[src/rtl/regfile_pkg.sv]
// Shared widths and types for the scoreboarded register file.
package regfile_pkg;

   localparam int DATA_W_DEF   = 48;
   localparam int ADDR_W_DEF   = 2;
   localparam int NUM_REGS_DEF = 2 ** ADDR_W_DEF;

   typedef logic [DATA_W_DEF-1:0]   reg_data_t;
   typedef logic [ADDR_W_DEF-1:0]   reg_adr_t;
   typedef logic [NUM_REGS_DEF-1:0] pending_vec_t;

endpackage

[src/rtl/regfile_pending_table.sv]
// Scoreboard: one pending bit per register, set by accepted reservations and cleared by writeback.
// Honours REGFILE_ZERO_REG_EN (register 0 never pending).
import regfile_pkg::*;

module regfile_pending_table #(
   parameter int ADDR_W   = ADDR_W_DEF,
   parameter int NUM_REGS = 2 ** ADDR_W
) (
   input  logic                clk,
   input  logic                rst,
   input  logic                write_en,
   input  logic [ADDR_W-1:0]   write_adr,
   input  logic                rsv_en,
   input  logic [ADDR_W-1:0]   rsv_adr,
   output logic                rsv_ok,
   output logic [NUM_REGS-1:0] pending
);

   logic [NUM_REGS-1:0] pending_q;
   logic [NUM_REGS-1:0] pending_d;

   // A same-cycle writeback to the reserved register frees it in time for the new reservation.
   always_comb begin
      rsv_ok    = rsv_en & (~pending_q[rsv_adr] | (write_en & (write_adr == rsv_adr)));
      pending_d = pending_q;
      if (write_en) begin
         pending_d[write_adr] = 1'b0;
      end
      if (rsv_ok) begin
         pending_d[rsv_adr] = 1'b1;
      end
`ifdef REGFILE_ZERO_REG_EN
      pending_d[0] = 1'b0;
`endif
   end

   always_ff @(posedge clk) begin
      if (rst) begin
         pending_q <= '0;
      end else begin
         pending_q <= pending_d;
      end
   end

   assign pending = pending_q;

endmodule

[src/rtl/regfile_scoreboard.sv]
// Parametrised 2-read/1-write register file with write-to-read bypass and pending scoreboard.
// Optional: define REGFILE_ZERO_REG_EN to hardwire register 0 to zero.
import regfile_pkg::*;

module regfile_scoreboard #(
   parameter int DATA_W   = DATA_W_DEF,
   parameter int ADDR_W   = ADDR_W_DEF,
   parameter int NUM_REGS = 2 ** ADDR_W
) (
   input  logic                clk,
   input  logic                rst,
   input  logic [ADDR_W-1:0]   read_adr_a,
   input  logic [ADDR_W-1:0]   read_adr_b,
   output logic [DATA_W-1:0]   reg_a,
   output logic [DATA_W-1:0]   reg_b,
   output logic                a_ready,
   output logic                b_ready,
   input  logic                write_en,
   input  logic [ADDR_W-1:0]   write_adr,
   input  logic [DATA_W-1:0]   write_data,
   input  logic                rsv_en,
   input  logic [ADDR_W-1:0]   rsv_adr,
   output logic                rsv_ok,
   output logic [NUM_REGS-1:0] pending
);

   logic [DATA_W-1:0] mem_q [NUM_REGS];
   logic              writeEff;

   // Writes to the hardwired zero register are dropped before they reach storage, bypass or scoreboard.
`ifdef REGFILE_ZERO_REG_EN
   assign writeEff = write_en & (write_adr != '0);
`else
   assign writeEff = write_en;
`endif

   regfile_pending_table #(
      .ADDR_W   (ADDR_W),
      .NUM_REGS (NUM_REGS)
   ) u_pending (
      .clk       (clk),
      .rst       (rst),
      .write_en  (writeEff),
      .write_adr (write_adr),
      .rsv_en    (rsv_en),
      .rsv_adr   (rsv_adr),
      .rsv_ok    (rsv_ok),
      .pending   (pending)
   );

   always_ff @(posedge clk) begin
      if (rst) begin
         for (int i = 0; i < NUM_REGS; i++) begin
            mem_q[i] <= '0;
         end
      end else if (writeEff) begin
         mem_q[write_adr] <= write_data;
      end
   end

   // A register being written this cycle is forwarded and counts as ready regardless of its pending bit.
   always_comb begin
      reg_a   = mem_q[read_adr_a];
      a_ready = ~pending[read_adr_a];
      if (writeEff && (write_adr == read_adr_a)) begin
         reg_a   = write_data;
         a_ready = 1'b1;
      end
   end

   always_comb begin
      reg_b   = mem_q[read_adr_b];
      b_ready = ~pending[read_adr_b];
      if (writeEff && (write_adr == read_adr_b)) begin
         reg_b   = write_data;
         b_ready = 1'b1;
      end
   end

endmodule
[config.mk]
export PLATFORM = asap7
export DESIGN_NAME = regfile_scoreboard
export DESIGN_NICKNAME = d
export VERILOG_FILES = /design/src/rtl/regfile_pkg.sv /design/src/rtl/regfile_pending_table.sv /design/src/rtl/regfile_scoreboard.sv
export SDC_FILE = /design/constraint.sdc
export NUM_CORES = 1
export LEC_CHECK = 0
export ABC_AREA = 1
export BUFFER_PORTS_ARGS = -buffer_cell BUFx2_ASAP7_75t_R
export CORE_AREA = 0.8 0.8 20.2 20.4
export CORNER = TC
export DETAILED_ROUTE_END_ITERATION = 10
export DIE_AREA = 0 0 21 21.2
export HOLD_SLACK_MARGIN = 3.0
export PLACE_DENSITY = 0.79
export SETUP_SLACK_MARGIN = 15.0
export SYNTH_ARGS = -nofsm -noshare
export SYNTH_HDL_FRONTEND = slang
export SYNTH_HIERARCHICAL = 1
export SYNTH_MINIMUM_KEEP_SIZE = 0
export SYNTH_SLANG_ARGS = --single-unit
[constraint.sdc]
# times in ps, capacitances in fF
create_clock -name clk -period 290 [get_ports clk]
set_input_delay 43.5 -clock clk [delete_from_list [all_inputs] [get_ports clk]]
set_output_delay 43.5 -clock clk [all_outputs]
set_load 5 [all_outputs]
* Yosys cells after proc, flatten, opt, wreduce, memory -nomap -nowiden
Memory sizes are Yosys's and may differ from the RTL's. Cells that the tools add are included.
Storage, ports and cells: bits of input ports 60, bits in writable memories 192, latch bits 0, output and inout bits 103, memories kept 1, register bits 4, ROM bits 0
Cells by class: reduce and logical (&&, ||, !) cells 5, multiply operators 0, order comparisons 6, mux-type cells 24, bitwise operators 9, divide/modulo/power cells 0, eq/ne operators 3, $add $sub $neg 0, shifts and indexed selects 0
Memory list:
- mem_q | depth 4, bits a word 48, rd ports 2, clocked after memory_dff 0, write ports 4, line regfile_scoreboard.sv:27 | logic [DATA_W-1:0] mem_q [NUM_REGS];
Operators by type and width (number):
- 2-to-1 mux 48 bit | 3
- OR reduction 48 bit | 1
- 2-to-1 mux 1 bit | 13
- < comparator 2 x 3 -> 1 bit, second input constant | 4
- 2-to-1 mux 4 bit | 2
- binary-select mux 1 bit (select 2 bit) | 3
- equality test 2 bit | 3
- AND 4 bit | 1
- demux 1 bit (select 2 bit) | 2
- >= comparator 2 x 1 -> 1 bit, second input constant | 2
- logical AND 1 bit | 4
- inverter 4 bit | 1
- bitwise OR 4 bit | 1
- inverter 1 bit | 3
- AND 1 bit | 2
- 2-to-1 mux 2 bit | 1
- bitwise OR 1 bit | 1

* Longest topological paths before layout
Gate-level depths: netlist (run 1).
word-level depth 9, depth in mapped cells 9, gate-level depth less buffers 7

* Modules after synthesis
Netlist (run 1), hierarchy kept.
By module, submodules not included:
- regfile_scoreboard | area each 198.638 um^2, cells each 1573, sequential area each 55.987 um^2, instances 1
- regfile_pending_table | area each 4.870 um^2, cells each 44, sequential area each 1.166 um^2, instances 1

* Least setup slack after synthesis (run 1)
Ideal clock, no wire load.
path type input-to-output, from in write_adr[0], to out reg_a[38], data required time 246.5 ps, stages 7, arrival time 231.1 ps, path slack 15.4 ps, path through BUFx2 > XNOR2x2 > NAND3x1 > BUFx6f > BUFx6f > NAND2x1 > NAND2x1
On the way: word-level cells in the longest chain between the ends 3
Ends and longest elaborated chain:
- from (decl) | line regfile_scoreboard.sv:19 | input logic [ADDR_W-1:0] write_adr,
- equality test 2 bit | line regfile_scoreboard.sv:65 | if (writeEff && (write_adr == read_adr_a)) begin
- logical AND 1 bit | line regfile_scoreboard.sv:65
- 2-to-1 mux 48 bit | line regfile_scoreboard.sv:65
- to (decl) | line regfile_scoreboard.sv:14 | output logic [DATA_W-1:0] reg_a,
No other way between the ends.

==> flow_summary.toml, run 1 <==
[timing]
worst_slack_ps = -15.70
finalSetupTns_ps = -467.9
fmax_ghz = 3.271
fin_crit_ps = 305.7
setup_viol = 88
drv_slew = 0
skew_ps = 0.4662
worst_slew_pin_slew_ps = 101.6
period_share_pct = 105.4
relSlewSlack_pct = 68.26
rsz0062_at_grt = "true"
final_hold_viol_count = 0

[floorplan]
die_w_um = 21
die_h_um = 21.20
dieArea_um2 = 445.2
ioPinCount = 163
initial_core_util_pct = 54.00
row_count = 72
core_region_area_um2 = 376.9

[clocking]
numCtsBuffers = 17
clk_path_buf_depth = 2
path_clk_slew_ps = 20
clock_latency_ps = 87
h-tree-depth = 4
root_buffer = "BUFx4"
clock_sinks = 196
cts_tree = "built"

[worst_hold_path]
hold_path_class = "input port to flip-flop"
min_delay_path_depth = 4

[worst_setup_path]
startpoint_type = "flip-flop"
path_max_fanout = 3
critPathSlowestCell = "DFFHQNx1"
r2r_cells = 9
cp.required_ps = 247
worstPathCellList = "OAI21x1 > NOR2x1 > NOR2x1 > NAND2x1 > NAND2x1 > BUFx3"
cp-end-kind = "output pin"
slowest_delay_ps = 64
cp.arrival_ps = 262
crit_type = "flip-flop to output pin"

[logic_synthesis]
yosysMostFrequentCell = "NOR2x1"
synth_area_leaders = "DFFHQNx1 28%, NOR2x1 21%, OAI22x1 14%"
async_flop_share_pct = 0
synth_top_area_share_pct = 28.08
yosysWarningCount = 33
yosys_register_bits = 196
yosysSeqAreaShare_pct = 28.08
synth_common_cells = "497 x NOR2x1, 200 x NAND2x1, 197 x OAI21x1"
synth_ff_type = "DFFHQNx1"
yosys.area.top_type = "DFFHQNx1"
syn_area_um2 = 203.5
syn_inst = 1617
syn_area_per_cell_um2 = 0.1259
ys_types = 23
synth_nets = 1677

[drt]
post-route-drc-count = 0
drt_iter0_markers = 269
vias = 16240
top_layer = "M5"
drt-vias-per-instance = 7.508
firstDrtPassIters = 4
m4WireLength_um = 646
antenna_left = 0
wl_m3_um = 2587
totalWireLength_um = 5025
wl_m2_um = 1680
routedWlPerCell_um = 2.323

[pwr]
p_seq_share_pct = 37.9
switching_share_pct = 34.20
leakagePower_uw = 0.2183
peakVddDrop_uv = 4877
power_density_mw_per_mm2 = 9227
combPwrFrac_pct = 30.8
clock_power_share_pct = 31.3
p_switching_uw = 787.2
p_int_uw = 1514

[status]
outcome = "complete, but fails checks"
violations = "setup timing"

[run]
max_cap_violations = 0

[final_layout]
area_growth_pct = 22.58
multi_input_area_um2 = 131.7
drive_above_1_share_pct = 27.69
nFillCells = 1766
nets = 2067
seq_area_um2 = 57.15
fin_area_um2 = 249.5
antennaDiodeCount = 0

[grt]
grt_pass1_vias = 14760
grt_start_max_net_pins = 49
overflow = 0
grt_usage_pct = 13.55
grt_first_pass_wirelength_um = 7752

[placed_design]
placed_area_um2 = 220.2
hpwl_um = 3258
dp_slack_ps = -4.192
place.gp.congestion = 0.5691
io_buffers = 162
==> kinds of logic (layout without fill, tap and decap cells) <==
kind of cell / Yosys count / in the layout / synth area share, %
flops: 196 / 196 / 28.08
compound gates: 407 / 407 / 26.09
buf+inv: 206 / 608 / 7.215
xor+xnor: 6 / 6 / 0.4728
simple gates: 802 / 802 / 38.14
==> metal layers <==
| metal | vias to the layer above | GRT usage (%) |
|---|---|---|
| M1 | 6142 | - |
| M2 | 8780 | 31.53 |
| M3 | 1183 | 29.02 |
| M4 | 134 | 2.472 |
| M5 | 0 | 2.450 |
| M6 | 0 | 0 |
| M7 | - | 0 |
==> timing repair <==
| action | 4_1_cts | 5_1_grt |
|---|---|---|
| pin swaps | 398 | 103 |
| setup buffers | 176 | 29 |
| hold buffers | 51 | 0 |
| setup endpoints to repair | 99 | 99 |
| gates resized for setup | 101 | 0 |
| endpoints found under the hold margin | 196 | 0 |
==> metrics by stage <==
stage / instances / hold WS (ps) / utilization [%] / power, µW
floorplan: 1617 / 38.21 / - / 1386
global placement: 1876 / 59.64 / 58.43 / 1531
detailed placement: 1876 / 59.59 / 58.43 / 1536
CTS: 2134 / 5.913 / 65.52 / 2293
global route: 2163 / 6.225 / 66.19 / 2351
finish: 2163 / 11.17 / 66.19 / 2302
==> final timing paths <==
path | from | to | slack, ps
worst max-delay path | mem_q[0][3]$_SDFFCE_PN0P_ | reg_a[3] | -16
worst min-delay path | write_data[15] | mem_q[0][15]$_SDFFCE_PN0P_ | 11
worst max register to register | u_pending/pending[2]$_SDFF_PP0_ | u_pending/pending[1]$_SDFF_PP0_ | 75
worst min register to register | mem_q[2][24]$_SDFFCE_PN0P_ | mem_q[2][24]$_SDFFCE_PN0P_ | 61
==> placed cells by master, fill, tap and decap left out, types with 4 or more instances in the layout <==
master	instances
AO21x1	8
AOI21x1	5
BUFx10	20
BUFx2	111
BUFx24	6
BUFx3	342
BUFx6f	53
DFFHQNx1	196
INVx1	61
INVx3	7
INVx5	4
NAND2x1	200
NAND3x1	99
NOR2x1	497
OAI21x1	197
OAI22x1	194
XNOR2x2	6
==> layout make-up <==
| type | instances | area share [%] |
|---|---|---|
| Inverter | 67 | 1.268 |
| Sequential cell | 196 | 22.91 |
| Clock inverter | 7 | 0.2396 |
| Clock buffer | 24 | 2.209 |
| Timing Repair Buffer | 510 | 18.90 |
| Multi-Input combinational cell | 1215 | 52.79 |
| Tap cell | 144 | 1.683 |
==> worst max-delay path, delay by kind of cell, from the launching register on <==
family / cells / cell delay, ps
DFF: 1 / 64
buffers and inverters: 1 / 25
AOI/OAI and AO/OA: 1 / 20
and+or+nand+nor: 4 / 63
==> power by group through the flow <==
stage / Combinational [µW] / Clock (µW) / Sequential (µW)
floorplan: 482 / 0 / 904
global placement: 624 / 0 / 906
detailed placement: 628 / 0 / 907
CTS: 701 / 720 / 872
global route: 735 / 744 / 872
finish: 710 / 720 / 872
==> registers in the layout, summed over array words and instances, names as in the netlist <==
signal             flops
mem_q                192
u_pending/pending      4
Note: power is estimated with default switching activity, not from simulation.
==> run 2, diff against run 1 <==
ABC_AREA = not set   (was 1)
CORE_AREA = 0.8 0.8 20.1 20.3   (was 0.8 0.8 20.2 20.4)
CTS_CLUSTER_DIAMETER = 40   (was not set)
DIE_AREA = 0 0 20.9 21.1   (was 0 0 21 21.2)
==> run 2 against run 1 <==
Net effect: the run still ends with setup timing unresolved; clock power rose by 3.1%; sequential share of layout area rose by 0.82 points; largest cell class unchanged; critical endpoint is now b_ready; sequential cell count stayed put; power rose by 2.9%; synthesized area fell by 0.92%; highest routed layer is now M6; via count up 7.9%; wire length is 9.7% higher; final cell count shrank 5.2%; cell area down 3.5%; synthesized cell count rose by 2.1%.
==> flow_summary.toml, run 2 <==
[placed_design]
io_buffers = 162
hpwl_um = 3447
place.gp.congestion = 0.5838
dpl.cell_count = 1851

[floorplan]
initial_core_util_pct = 53.80
core_region_area_um2 = 374.8
die_w_um = 20.90
row_count = 72
ioPinCount = 163
dieArea_um2 = 441.0
die_h_um = 21.10

[status]
outcome = "complete, but fails checks"
violations = "setup timing"

[grt]
grt_usage_pct = 14.61
grt_use_m2_pct = 34.92
grt_start_max_net_pins = 101
grt_pass1_vias = 15770
gr-usage-m4_pct = 4.534
grt_first_pass_wirelength_um = 8353
overflow = 0
top_usage_layer = "M2"
use_m3_pct = 29.26

[timing]
rsz0062_at_grt = "true"
fmax_ghz = 3.127
drv_slew = 0
worst_slack_ps = -29.81
worst_slew_pin_slew_ps = 234.8
fin_crit_ps = 319.8
setup_viol = 99
final_hold_viol_count = 0
skew_ps = 0.9234
hold_ws_ps = 8.559
relSlewSlack_pct = 26.61
period_share_pct = 110.3

[final_layout]
multi_input_area_um2 = 121.8
nFillCells = 1791
drive_above_1_share_pct = 41.37
seq_area_um2 = 57.15
final_cell_mix = "196 x OA211x2, 196 x DFFHQNx1, 194 x NAND2x1"
nets = 1954
fin_util_pct = 64.27
largest_reg_flops = 192
antennaDiodeCount = 0
regMostFlops = "mem_q"
area_growth_pct = 19.45
final_cells = 2051

[worst_hold_path]
hold_path_class = "input port to flip-flop"

[logic_synthesis]
synth_nets = 1711
ys_types = 29
yosysWarningCount = 33
syn_inst = 1651
synth_area_leaders = "DFFHQNx1 28%, OA211x2 11%, OA31x2 10%"
synth_ff_type = "DFFHQNx1"
yosysSeqAreaShare_pct = 28.35
yosys.area.top_type = "DFFHQNx1"
syn_area_um2 = 201.6
async_flop_share_pct = 0
synth_common_cells = "197 x NAND2x1, 196 x DFFHQNx1, 196 x OA211x2"
syn_area_per_cell_um2 = 0.1221
synth_top_area_share_pct = 28.35
yosys_register_bits = 196
yosysMostFrequentCell = "NAND2x1"

[clocking]
root_buffer = "BUFx4"
numCtsBuffers = 17
clock_sinks = 196
clock_latency_ps = 90
path_clk_slew_ps = 22
h-tree-depth = 4
clk_path_buf_depth = 2
cts_tree = "built"

[drt]
totalWireLength_um = 5510
post-route-drc-count = 0
vias = 17520
routedWlPerCell_um = 2.686
drt_iter0_markers = 401
firstDrtPassIters = 4
drt-vias-per-instance = 8.541
antenna_left = 0

[worst_setup_path]
cp.arrival_ps = 276
crit_type = "flip-flop to output pin"
slowest_delay_ps = 63
cp.buffers_inverters = 2
worstPathCellList = "INVx2 > NAND2x1 > OA211x2 > OR3x1 > BUFx3"
startpoint_type = "flip-flop"
critPathSlowestCell = "DFFHQNx1"
path_max_fanout = 3
cp.required_ps = 247
cp-end-kind = "output pin"
cpLargestDelayFamily = "flip-flops"

[run]
max_cap_violations = 0

[pwr]
peakVddDrop_uv = 4790
leakagePower_uw = 0.2255
power_density_mw_per_mm2 = 9839
[run 2: cell types whose count changed in the layout (fill, tap and decap cells not counted), sizes merged, moves of 93 or more]
| cell | previous run | this run |
|---|---|---|
| NOR2 | 497 | 146 |
| OAI21 | 197 | 0 |
| OA211 | 0 | 196 |
| OAI22 | 194 | 0 |
| AO21 | 9 | 146 |
| NAND3 | 100 | 0 |
| OA31 | 0 | 96 |
| OR4 | 2 | 98 |
| BUF | 534 | 441 |
| INV | 74 | 167 |
[run 2: final timing paths]
kind	from	to	slack, ps	cells past startpoint
worst max-delay path	u_pending/pending[3]$_SDFF_PP0_	b_ready	-30	5
worst max register to register	u_pending/pending[3]$_SDFF_PP0_	u_pending/pending[3]$_SDFF_PP0_	64	6
worst min register to register	mem_q[0][1]$_SDFFCE_PN0P_	mem_q[0][1]$_SDFFCE_PN0P_	73	2
worst min-delay path	rst	u_pending/pending[0]$_SDFF_PP0_	9	3
[run 2: repair_timing]
item	in CTS	in global routing
pin swaps	110	80
endpoints found under the hold margin	181	2
gates resized for setup	295	8
cloned	0	1
hold buffers	99	2
setup buffers	53	13
endpoints found under the setup margin	99	99
[run 2: where the power goes]
part	internal (µW)	switching, µW
registers	839	26.9
logic	364	397
clock network	417	326
total	1620	750
[run 2: stage by stage]
stage / power (µW) / area, µm² / setup TNS [ps] / setup WS [ps]
3_3_place_gp: 1519 / 213.0 / -105.5 / -5.622
5_1_grt: 2414 / 240.8 / -1453 / -41.35
4_1_cts: 2355 / 238.9 / -675.4 / -28.03
3_5_place_dp: 1523 / 213.0 / -275.5 / -6.949
6_report: 2370 / 240.8 / -595.0 / -29.81
2_1_floorplan: 1377 / 201.6 / 0 / 29.25
[run 2: final cells by class]
class	count	area share [%]
Multi-Input combinational cell	1100	50.58
Timing Repair Buffer	417	18.09
Sequential cell	196	23.73
Tap cell	144	1.743
Clock inverter	8	0.6054
Clock buffer	24	2.270
Inverter	162	2.984
[run 2: metal layers]
layer | routed length, µm | vias up
M7 | 0 | -
M6 | 7 | 0
M5 | 108 | 6
M4 | 896 | 160
M3 | 2644 | 1634
M2 | 1853 | 9283
M1 | - | 6434
[run 2: worst register-to-register path: stages, from the launching register on]
cell	delay, ps
DFFHQNx1	63
AND2x2	29
AO21x1	21
AO22x2	27
OA21x2	28
AO32x2	38
BUFx2	19
[run 2: logic make-up (layout without fill, tap and decap cells)]
logic type | Yosys count | after routing | synth area share (%)
AND/OR/NAND/NOR | 601 | 601 | 28.04
AO/OA/AOI/OAI | 493 | 493 | 31.82
buffers and inverters | 355 | 611 | 11.32
flip-flops | 196 | 196 | 28.35
XOR/XNOR | 6 | 6 | 0.4773
